<file path="src/rtl/universal_shift_unit.sv">
// Multi-mode shift/rotate register with a valid/ready command port.
// Loads and clears finish in one cycle; shifts and rotates step one bit per cycle.
module universal_shift_unit #(
  parameter int WIDTH = 8,
  parameter int CW    = $clog2(WIDTH + 1)
) (
  input  logic             clk,
  input  logic             rst,
  input  logic             cmd_valid_i,
  output logic             cmd_ready_o,
  input  logic [2:0]       cmd_op_i,
  input  logic [CW-1:0]    cmd_amt_i,
  input  logic [WIDTH-1:0] word_i,
  input  logic             serial_i,
  input  logic             abort_i,
  output logic [WIDTH-1:0] out_o,
  output logic             serial_o,
  output logic             busy_o,
  output logic             done_o
);

  localparam logic [2:0] OP_NOP   = 3'b000;
  localparam logic [2:0] OP_LOAD  = 3'b001;
  localparam logic [2:0] OP_SHL   = 3'b010;
  localparam logic [2:0] OP_SHR   = 3'b011;
  localparam logic [2:0] OP_SRA   = 3'b100;
  localparam logic [2:0] OP_ROL   = 3'b101;
  localparam logic [2:0] OP_ROR   = 3'b110;
  localparam logic [2:0] OP_CLEAR = 3'b111;

  typedef enum logic {IDLE = 1'b0, RUN = 1'b1} state_t;

  state_t           state_r;
  logic [2:0]       op_r;
  logic [CW-1:0]    cnt_r;
  logic [WIDTH-1:0] out_r;
  logic             serial_r;
  logic             done_r;
  logic [WIDTH:0]   step_s;

  // One 1-bit step; the MSB of the result is the bit shifted out.
  function automatic logic [WIDTH:0] step_f(input logic [2:0] op,
                                            input logic [WIDTH-1:0] d,
                                            input logic sin);
    logic [WIDTH:0] r;
    case (op)
      OP_SHL:  r = {d[WIDTH-1], d[WIDTH-2:0], sin};
      OP_SHR:  r = {d[0], sin, d[WIDTH-1:1]};
      OP_SRA:  r = {d[0], d[WIDTH-1], d[WIDTH-1:1]};
      OP_ROL:  r = {d[WIDTH-1], d[WIDTH-2:0], d[WIDTH-1]};
      OP_ROR:  r = {d[0], d[0], d[WIDTH-1:1]};
      default: r = {serial_r, d};
    endcase
    return r;
  endfunction

  // Next-step datapath value for the latched operation.
  always_comb begin
    step_s = step_f(op_r, out_r, serial_i);
  end

  // Command acceptance, stepping, abort and completion pulse.
  always_ff @(posedge clk or posedge rst) begin
    if (rst) begin
      state_r  <= IDLE;
      op_r     <= OP_NOP;
      cnt_r    <= '0;
      out_r    <= '0;
      serial_r <= 1'b0;
      done_r   <= 1'b0;
    end else begin
      case (state_r)
        IDLE: begin
          done_r <= 1'b0;
          if (cmd_valid_i) begin
            case (cmd_op_i)
              OP_NOP:   done_r <= 1'b1;
              OP_LOAD: begin
                out_r  <= word_i;
                done_r <= 1'b1;
              end
              OP_CLEAR: begin
                out_r  <= '0;
                done_r <= 1'b1;
              end
              default: begin
                // A zero count completes immediately without touching the data.
                if (cmd_amt_i == '0) begin
                  done_r <= 1'b1;
                end else begin
                  state_r <= RUN;
                  op_r    <= cmd_op_i;
                  cnt_r   <= cmd_amt_i;
                end
              end
            endcase
          end
        end
        RUN: begin
          if (abort_i) begin
            state_r <= IDLE;
            cnt_r   <= '0;
            done_r  <= 1'b0;
          end else begin
            out_r    <= step_s[WIDTH-1:0];
            serial_r <= step_s[WIDTH];
            cnt_r    <= cnt_r - CW'(1);
            if (cnt_r == CW'(1)) begin
              state_r <= IDLE;
              done_r  <= 1'b1;
            end else begin
              done_r  <= 1'b0;
            end
          end
        end
        default: begin
          state_r <= IDLE;
          cnt_r   <= '0;
          done_r  <= 1'b0;
        end
      endcase
    end
  end

  assign cmd_ready_o = (state_r == IDLE);
  assign busy_o      = (state_r == RUN);
  assign out_o       = out_r;
  assign serial_o    = serial_r;
  assign done_o      = done_r;

endmodule

</file>
<file path="config.mk">
export PLATFORM = ihp-sg13g2
export DESIGN_NAME = universal_shift_unit
export DESIGN_NICKNAME = d
export VERILOG_FILES = /design/src/rtl/universal_shift_unit.sv
export SDC_FILE = /design/constraint.sdc
export NUM_CORES = 1
export LEC_CHECK = 0
export BUFFER_PORTS_ARGS = -buffer_cell sg13g2_buf_2
export CELL_PAD_IN_SITES_DETAIL_PLACEMENT = 0
export CELL_PAD_IN_SITES_GLOBAL_PLACEMENT = 1
export CORE_MARGIN = 22
export CORE_UTILIZATION = 46
export DETAILED_ROUTE_END_ITERATION = 8
export HOLD_SLACK_MARGIN = 0.15
export PLACE_DENSITY_LB_ADDON = 0.1
export SKIP_CTS_REPAIR_TIMING = 1
export SLEW_MARGIN = 20
export SYNTH_ARGS = -nofsm -noshare
export SYNTH_HDL_FRONTEND = slang
export SYNTH_SLANG_ARGS = --single-unit
export TNS_END_PERCENT = 20
</file>
<file path="constraint.sdc">
create_clock -name clk -period 2.95 [get_ports clk]
set_clock_uncertainty 0.1 [all_clocks]
set_input_delay 0.7375 -clock clk [delete_from_list [all_inputs] [get_ports clk]]
set_output_delay 0.7375 -clock clk [all_outputs]
set_load 0.1 [all_outputs]
</file>
==> out/summary.txt, run 1 <==
DRC -> 0
Layout cell share with drive strength beyond 1 -> 21.28%
Hold depth -> 2
Hold EP -> serial_o
Nets -> 208
Via density -> 6.223
Synth area leaders -> dfrbpq_1, mux2_1, nand3_1, a21o_1, nand4_1
Post-Syn Instances -> 145
Hold path startpoint -> serial_o
Placed Area -> 2531 um^2
Max incr delay on CP -> 0.25 ns
Total power -> 1.216 mW
Tmin final -> 1.792 ns
Number of CTS-inserted buffers -> 5
DR vias -> 1170
Max_cap viols -> 0
Die Area -> 12970 um^2
Setup TNS -> 0 ns
Pins over their fanout limit -> 0
GRT Resource Usage Total -> 5.393%
Finished Cell Area -> 2615 um^2
GP Congestion -> 0.5259
Register clock-pin slew on the reported worst setup and hold paths -> 0.04 ns
Lkg Pwr -> 142.7 nW
Hold Crit Class -> reg2reg
Die Span Y -> 113.9 um
Dpl hpwl -> 3760 um
Final period util -> 60.75%
Quantity of I/O buffers inserted on ports -> 31
Crit path buf inv count -> 3
RSZ-0062 raised after global routing -> false
Yosys top cell area share -> 39.23%
Post-synthesis cell type with the largest combined area -> dfrbpq_1
Area Growth Syn to Fin -> 16.30%
Global-route wire length before repair -> 7430 um
Routed wire length -> 4754 um
Main synth FF type -> dfrbpq_1
Initial core utilization -> 47.47%
Vias in the first global route -> 1179
Wirelength per Cell -> 25.29 um
TritonRoute pass-1 iters -> 4
Distinct cells, synth -> 30
TritonCTS clock tree -> done
CP Cell Sequence -> buf_1 > inv_1 > buf_2
I/O Pins -> 32
Tapcell Cnt -> 0
Final Hold Fails -> 0
Starting DRT DRC Count -> 57
Core area -> 4736 um^2
Synth Cell Area -> 2248 um^2
Actual slew at the worst max-slew pin -> 0.2682 ns
DP Cell Count -> 181
Post-synth top cells -> nand3_1, dfrbpq_1, nand4_1
Status -> completed
Pin count of the biggest net entering global routing -> 9
Final Util -> 55.21%
Worst-Skew Late Latency -> 0.19 ns
Diode count -> 0
Final setup viols -> 0
Mapped Nets -> 165
Fin cells -> 188
Die span in x -> 113.9 um
Kind of end point of the critical path -> primary output
Worst Path Required -> 2.11 ns
Delay-heaviest family, CP -> buffers and inverters
RR Endpoint -> out_o[1]
Peak supply drop -> 2.731 mV
CTS root buf -> buf_4
Register bit total from synthesis -> 18
Routed Antenna Nets -> 0
Arrival time at the worst endpoint -> 0.95 ns
Reg2Reg Setup Slack -> 1.66 ns
Max-slew violations -> 0
Grt total ovfl -> 0
Row count -> 18
Setup CP Type -> reg2out
CTS max path bufs -> 2
Avg Inst Size Synth -> 15.50 um^2
Pwr dens -> 465.3 nW/um^2
Reg2reg start -> busy_o
H-tree Lvls -> 2
Antenna violations before repair -> 0
CP max-delay cell -> dfrbpq_1
Post-synthesis sequential area ratio -> 39.23%
Slew HR -> 89.30%
Yosys warns -> 1
Fmax -> 0.5580 GHz
Top-count cell post-synth -> nand3_1
Type of origin of the critical path -> flip-flop
Sinks on Clock Net -> 18
R2R depth -> 7
CP Max Fanout -> 7
## layout make-up
class	instances	area, um^2
fillers	284	2121
multi-input cells	115	1254
flip-flops and latches	18	881.8
repair buffers	43	368.3
clock buffers	5	72.58
inverters	5	27.22
clock inverters	2	10.89
## through the flow
stage	setup slack, ns	hold slack, ns
2_1_floorplan	1.079	0.2108
5_1_grt	1.058	0.2412
6_report	1.158	0.2217
3_3_place_gp	1.213	0.2091
3_5_place_dp	1.188	0.2122
4_1_cts	1.143	0.2249
## flip-flops by register name, indices dropped and copies added, names as in the netlist
register and flops:
cnt_r 4, busy_o 1, out_o 8, done_o 1
serial_o 1, op_r 3
## logic make-up after synthesis
logic type | Yosys count | synth area share (%)
AOI/OAI and AO/OA | 23 | 11.62
xor gates and xnor gates | 3 | 1.937
buffers and inverters | 12 | 5.004
DFF | 18 | 39.23
muxes | 11 | 8.959
and+or+nand+nor | 78 | 33.25
## how the worst max path moves through the flow
stage / end / startpoint / slack [ns] / cells after the start
CTS: cmd_ready_o / busy_o / 1.14 / 3
global placement: out_o[7] / cmd_op_i[2] / 1.21 / 6
finish: cmd_ready_o / busy_o / 1.16 / 3
global route: cmd_ready_o / busy_o / 1.06 / 3
floorplan: cmd_ready_o / busy_o / 1.08 / 2
detailed placement: out_o[7] / cmd_op_i[2] / 1.19 / 6
## report_power, final
part           total [mW]  switching (mW)  internal (mW)
sequential          0.539          0.0740          0.465
clock               0.123          0.0590         0.0643
combinational       0.554           0.375          0.179
## metal layers
layer   up-vias  part of all wire, %  wire (um)  GRT usage (%)
Metal4        0                  2.2        103              0
Metal1      628                    -          -              -
Metal2      511                   52       2459          13.42
Metal3       31                   46       2191          8.751
Metal5        -                    0          0              0
## layout by cell type, fill, tap and decap left out, types with 3 or more instances in the layout
master	Yosys	final
buf_2	2	31
nand3b_1	5	5
nor2b_1	3	3
buf_1	2	12
buf_4	2	5
inv_1	5	7
nor2_1	8	8
a21o_1	12	12
mux2_1	10	10
nand4_1	13	13
or2_1	6	6
and3_1	3	3
nand3_1	19	19
nand2_1	10	10
o21ai_1	6	6
dfrbpq_1	18	18
## worst min-delay path, stage by stage, from the launching register on
cell and delay (ns):
dfrbpq_1 0.19, nor2_1 0.06, a221oi_1 0.04
(Power assumes the default switching activity.)
==> run 2: changes to the inputs <==
Settings changed: ABC_AREA set to 1, CORE_ASPECT_RATIO set to 1.5, CORE_UTILIZATION 46 to 36.
Clock period 2.95 ns to 1.5 ns, I/O delays scaled along.
==> run 2 against run 1 <==
Net effect:
- clock power grew 100%
- hold slack got worse by 0.021 ns
- synthesized area down 5.9%
- die area up 13%
- register-to-register slack got worse by 1.4 ns
- critical path depth increased by 6
- non-clock buffer count is 3 lower
- global-route usage down 0.68 points
- first-iteration DRC count is 47% lower
- critical endpoint is now out_o[7]
- largest power group unchanged
- highest routed layer unchanged
==> out/summary.txt, run 2 <==
Max-slew violations -> 0 (unchanged)
Status -> completed (unchanged)
Peak supply drop -> 10.95 mV (was 2.731 mV)
Die span in x -> 106.6 um (was 113.9 um)
Placed Area -> 2433 um^2 (was 2531 um^2)
Tapcell Cnt -> 0 (unchanged)
Routed wire length -> 4742 um (was 4754 um)
Max reg flops -> 8 (unchanged)
Final Util -> 44.58% (was 55.21%)
Clk network pwr share -> 10.6% (was 10.1%)
Yosys warns -> 1 (unchanged)
Register bit total from synthesis -> 18 (unchanged)
Vias in the first global route -> 1215 (was 1179)
CTS max path bufs -> 2 (unchanged)
Hold EP -> serial_o (unchanged)
Die Area -> 14700 um^2 (was 12970 um^2)
Worst slack at placement -> 0.1201 ns (was 1.188 ns)
Post-synthesis sequential area ratio -> 41.68% (was 39.23%)
R2R depth -> 9 (was 7)
Nets -> 229 (was 208)
Via density -> 5.648 (was 6.223)
TritonRoute pass-1 iters -> 4 (unchanged)
Core area -> 5661 um^2 (was 4736 um^2)
Reg2Reg Setup Slack -> 0.29 ns (was 1.66 ns)
H-tree Lvls -> 2 (unchanged)
Kind of end point of the critical path -> flip-flop (was primary output)
Lkg Pwr -> 201.2 nW (was 142.7 nW)
Arrival time at the worst endpoint -> 1.18 ns (was 0.95 ns)
Synth area leaders -> dfrbpq_1, nand3_1, a21oi_1, nand2_1, nor2_1 (was dfrbpq_1, mux2_1, nand3_1, a21o_1, nand4_1)
Post-Syn Instances -> 165 (was 145)
Most Frequent Cell on Critical Path -> nand2_1
Internal power -> 1.311 mW (was 0.7081 mW)
RR Endpoint -> out_o[7] (was out_o[1])
Diode count -> 0 (unchanged)
Max_cap viols -> 0 (unchanged)
Quantity of I/O buffers inserted on ports -> 31 (unchanged)
Starting DRT DRC Count -> 30 (was 57)
Main synth FF type -> dfrbpq_1 (unchanged)
Sinks on Clock Net -> 18 (unchanged)
Wirelength per Cell -> 22.58 um (was 25.29 um)
Routed wl Metal4 -> 57 um (was 103 um)
Grt total ovfl -> 0 (unchanged)
CP Cell Sequence -> a21oi_1 > inv_1 > nand2_2 > nand2_2 > buf_1 > nand2_1 > nand2_1 > nand2_1 > a21oi_1 (was buf_1 > inv_1 > buf_2)
Max incr delay on CP -> 0.25 ns (about the same)
Setup CP Type -> reg2reg (was reg2out)
Fin cells -> 210 (was 188)
Final Hold Fails -> 0 (unchanged)
Routed Antenna Nets -> 0 (unchanged)
Area Growth Syn to Fin -> 19.30% (was 16.30%)
Mapped Nets -> 185 (was 165)
Actual slew at the worst max-slew pin -> 0.2521 ns (was 0.2682 ns)
Dpl hpwl -> 3826 um (was 3760 um)
CTS root buf -> buf_4 (unchanged)
CP max-delay cell -> dfrbpq_1 (unchanged)
Row count -> 24 (was 18)
Final period util -> 80.80%
Fmax -> 0.8251 GHz
Worst-Skew Late Latency -> 0.19 ns (about the same)
Hold path startpoint -> serial_o (unchanged)
Reg2reg start -> op_r[0] (was busy_o)
Net Sw Power -> 1.057 mW (was 0.5082 mW)
Combinational share of power -> 46.7% (was 45.6%)
Post-synth top cells -> nand2_1, nand3_1, a21oi_1, dfrbpq_1, nor2_1 (was nand3_1, dfrbpq_1, nand4_1)
Most frequent cells in the layout -> buf_2, inv_1, nand3_1, nand2_1 (was buf_2, nand3_1, dfrbpq_1)
WL Metal2 -> 2669 um (was 2459 um)
Pin count of the biggest net entering global routing -> 9 (unchanged)
Layout cell share with drive strength beyond 1 -> 22.38% (was 21.28%)
PnR worst setup slack -> 0.2880 ns (was 1.158 ns)
Slew HR -> 89.94% (was 89.30%)
Die Span Y -> 137.9 um (was 113.9 um)
DRC -> 0 (unchanged)
Final setup viols -> 0 (unchanged)
GRT Resource Usage Total -> 4.714% (was 5.393%)
Reg power frac -> 42.7% (was 44.3%)
Switching Fraction -> 44.64% (was 41.78%)
Post-synthesis cell type with the largest combined area -> dfrbpq_1 (unchanged)
TritonCTS clock tree -> done (unchanged)
Hold Crit Class -> reg2reg (unchanged)
Distinct cells, synth -> 21 (was 30)
Finished Cell Area -> 2524 um^2 (was 2615 um^2)
Number of CTS-inserted buffers -> 5 (unchanged)
Pwr dens -> 938.5 nW/um^2 (was 465.3 nW/um^2)
Initial core utilization -> 37.37% (was 47.47%)
Synth Cell Area -> 2116 um^2 (was 2248 um^2)
CP Max Fanout -> 8 (was 7)
Antenna violations before repair -> 0 (unchanged)
GP Congestion -> 0.5299 (was 0.5259)
RSZ-0062 raised after global routing -> false (unchanged)
Commonest non-fill, non-tap cell in the layout -> buf_2 (unchanged)
Total power -> 2.369 mW (was 1.216 mW)
Avg Inst Size Synth -> 12.82 um^2 (was 15.50 um^2)
Tmin final -> 1.212 ns
I/O Pins -> 32 (unchanged)
DR vias -> 1186 (was 1170)
Yosys top cell area share -> 41.68% (was 39.23%)
Type of origin of the critical path -> flip-flop (unchanged)
Hold depth -> 2 (unchanged)
Setup TNS -> 0 ns (unchanged)
WL Metal3 -> 2015 um (was 2191 um)
Pins over their fanout limit -> 0 (unchanged)
Register clock-pin slew on the reported worst setup and hold paths -> 0.04 ns (about the same)
Hold Slack -> 0.2004 ns (was 0.2217 ns)
DP Cell Count -> 202 (was 181)
Global-route wire length before repair -> 7538 um (was 7430 um)
Worst Path Required -> 1.46 ns (was 2.11 ns)
==> run 2: worst max-delay path by stage <==
stage | to | startpoint | slack (ns)
final | out_o[7] | op_r[0] | 0.29
after floorplan | out_o[0] | busy_o | 0.23
after detailed placement | out_o[6] | cmd_valid_i | 0.12
after global placement | out_o[4] | cmd_valid_i | 0.15
after global routing | out_o[7] | op_r[0] | 0.14
after CTS | out_o[7] | op_r[0] | 0.29
==> run 2: cells by family (layout without fill, tap and decap cells) <==
logic type | after synthesis | count (layout) | synth area share, %
simple gates | 93 | 93 | 37.65
compound gates | 32 | 32 | 13.97
flops | 18 | 18 | 41.68
buf+inv | 22 | 67 | 6.690
==> run 2: layer usage <==
| metal | GRT usage (%) | part of all wire [%] | vias to the layer above |
|---|---|---|---|
| Metal5 | 0 | 0 | - |
| Metal4 | 0 | 1.2 | 0 |
| Metal3 | 6.980 | 42 | 12 |
| Metal2 | 12.48 | 56 | 521 |
| Metal1 | - | - | 653 |
==> run 2: cell type report <==
class	count	area [um^2]
fill	378	3137
clock inverter	2	10.89
multi-input combinational	125	1092
sequential	18	883.6
clock buffer	6	79.83
timing repair buffer	40	346.6
inverter	19	110.7
==> run 2: critical path, delay by kind of cell (launching register included) <==
kind,cells,cell delay (ns)
compound gates,2,0.18
buf+inv,2,0.19
flops,1,0.25
simple gates,5,0.37
==> run 2: power by group through the flow <==
stage	Combinational [mW]	Sequential (mW)	Clock, mW
6_report	1.11	1.01	0.251
5_1_grt	1.20	1.03	0.272
4_1_cts	1.11	1.01	0.258
3_5_place_dp	1.11	1.02	0
3_3_place_gp	1.11	1.02	0
2_1_floorplan	0.448	1.42	0
==> run 3: changes to the inputs <==
Clock period 1.5 ns to 1.1 ns, I/O delays scaled along.
==> run 3 against run 2 <==
Net effect:
- utilization up 4.9 points
- sequential share of layout area down 3.4 points
- die area unchanged
- total power up 45%
- sequential power up 38%
- critical path depth down 8
- register-to-register slack worse by 0.24 ns
- clock power up 35%
- sequential cell count unchanged
- cell count up 9.0%
- cell area up 11%
- largest cell class unchanged
==> out/summary.txt, run 3 (synthesis results as in run 2) <==
RSZ-0062 raised after global routing -> true (was false)
Commonest non-fill, non-tap cell in the layout -> buf_2 (unchanged)
Hold Slack -> 0.1952 ns (was 0.2004 ns)
Arrival time at the worst endpoint -> 0.68 ns (was 1.18 ns)
Number of CTS-inserted buffers -> 5 (unchanged)
Status -> completed (unchanged)
Row count -> 24 (unchanged)
DR vias -> 1242 (was 1186)
Delay-heaviest family, CP -> flip-flops (was simple AND/OR/NAND/NOR gates)
Quantity of I/O buffers inserted on ports -> 31 (unchanged)
Pins over their fanout limit -> 0 (unchanged)
Actual slew at the worst max-slew pin -> 0.2203 ns (was 0.2521 ns)
Via density -> 5.424 (was 5.648)
Setup CP Type -> reg2out (was reg2reg)
Tmin final -> 1.060 ns
Nets -> 248 (was 229)
CP Max Fanout -> 6 (was 8)
GRT Resource Usage Total -> 4.835% (was 4.714%)
Grt total ovfl -> 0 (unchanged)
Initial core utilization -> 37.37% (unchanged)
Routed Antenna Nets -> 0 (unchanged)
CTS max path bufs -> 2 (unchanged)
Register clock-pin slew on the reported worst setup and hold paths -> 0.04 ns (about the same)
Fmax -> 0.9434 GHz
Antenna violations before repair -> 0 (unchanged)
Pwr dens -> 1224 nW/um^2 (was 938.5 nW/um^2)
CTS root buf -> buf_4 (unchanged)
Final Hold Fails -> 0 (unchanged)
Pin count of the biggest net entering global routing -> 9 (unchanged)
Starting DRT DRC Count -> 39 (was 30)
WL Metal2 -> 2814 um (was 2669 um)
Vias in the first global route -> 1205 (was 1215)
Max incr delay on CP -> 0.25 ns (about the same)
Dpl hpwl -> 3917 um (was 3826 um)
I/O Pins -> 32 (unchanged)
Tapcell Cnt -> 0 (unchanged)
Type of origin of the critical path -> flip-flop (unchanged)
DRC -> 0 (unchanged)
H-tree Lvls -> 2 (unchanged)
CP Cell Sequence -> buf_2 (was a21oi_1 > inv_1 > nand2_2 > nand2_2 > buf_1 > nand2_1 > nand2_1 > nand2_1 > a21oi_1)
Total power -> 3.426 mW (was 2.369 mW)
FILL cells -> 358 (was 378)
Most frequent cells in the layout -> buf_2, nand3_1, nand2_1 (was buf_2, inv_1, nand3_1, nand2_1)
Worst-Skew Late Latency -> 0.19 ns (about the same)
Routed wl Metal4 -> 115 um (was 57 um)
Area Growth Syn to Fin -> 32.33% (was 19.30%)
Final period util -> 96.36%
Wirelength per Cell -> 21.40 um (was 22.58 um)
Final setup viols -> 0 (unchanged)
Lkg Pwr -> 192.0 nW (was 201.2 nW)
Crit path buf inv count -> 1 (was 2)
Hold Crit Class -> reg2reg (unchanged)
TritonRoute pass-1 iters -> 4 (unchanged)
Peak supply drop -> 5.071 mV (was 10.95 mV)
Core area -> 5661 um^2 (unchanged)
Worst Path Required -> 0.72 ns (was 1.46 ns)
GP Congestion -> 0.5294 (was 0.5299)
TritonCTS clock tree -> done (unchanged)
Kind of end point of the critical path -> primary output (was flip-flop)
Sinks on Clock Net -> 18 (unchanged)
Max-slew violations -> 0 (unchanged)
Die Area -> 14700 um^2 (unchanged)
Die Span Y -> 137.9 um (unchanged)
Max_cap viols -> 0 (unchanged)
CP max-delay cell -> dfrbpq_2 (was dfrbpq_1)
Global-route wire length before repair -> 7552 um (was 7538 um)
Routed wire length -> 4901 um (was 4742 um)
WL Metal3 -> 1971 um (was 2015 um)
Slew HR -> 91.21% (was 89.94%)
Die span in x -> 106.6 um (unchanged)
Max reg flops -> 8 (unchanged)
Layout cell share with drive strength beyond 1 -> 29.69% (was 22.38%)
Diode count -> 0 (unchanged)
==> run 3: report_power, final <==
group	total, mW	internal, mW	switching (mW)
Sequential	1.39	1.23	0.164
Combinational	1.70	0.526	1.17
Clock	0.338	0.183	0.155
Total	3.43	1.94	1.49
==> run 3: stage by stage <==
step,TNS (ns),utilization [%],instances,setup WS (ns),instance area [um^2]
2_1_floorplan,-0.6884,-,165,-0.09209,2125
6_report,0,49.46,229,0.04006,2800
4_1_cts,0,47.24,223,0.01560,2674
3_3_place_gp,-0.4997,45.64,215,-0.07136,2584
5_1_grt,-0.1222,49.46,229,-0.02542,2800
3_5_place_dp,-0.9254,45.64,215,-0.1131,2584
==> run 3: area by class of cell <==
| cell class | instances | area, um^2 | share of cell area, % |
|---|---|---|---|
| clock buffers | 6 | 79.83 | 2.852 |
| clock inverters | 2 | 10.89 | 0.3889 |
| inverters | 19 | 123.4 | 4.407 |
| multi-input cells | 125 | 1129 | 40.31 |
| flip-flops and latches | 18 | 885.4 | 31.63 |
| repair buffers | 59 | 571.5 | 20.41 |
==> run 3: routing by layer <==
metal / track usage, % / share of wire, % / vias to the layer above
Metal2: 12.74 / 57 / 532
Metal3: 7.208 / 40 / 19
Metal1: - / - / 691
Metal5: 0 / 0 / -
Metal4: 0 / 2.3 / 0
==> run 3: worst paths after layout <==
kind                            cells past startpoint      from  endpoint  slack, ns
worst max-delay path                                1    busy_o    busy_o       0.04
worst min-delay path                                2  serial_o  serial_o       0.20
worst max register to register                      7   op_r[2]  out_o[5]       0.05
worst min register to register                      2  serial_o  serial_o       0.20
max in group asynchronous                           3       rst  out_o[2]       0.42
min in group asynchronous                           2       rst  out_o[5]       0.26
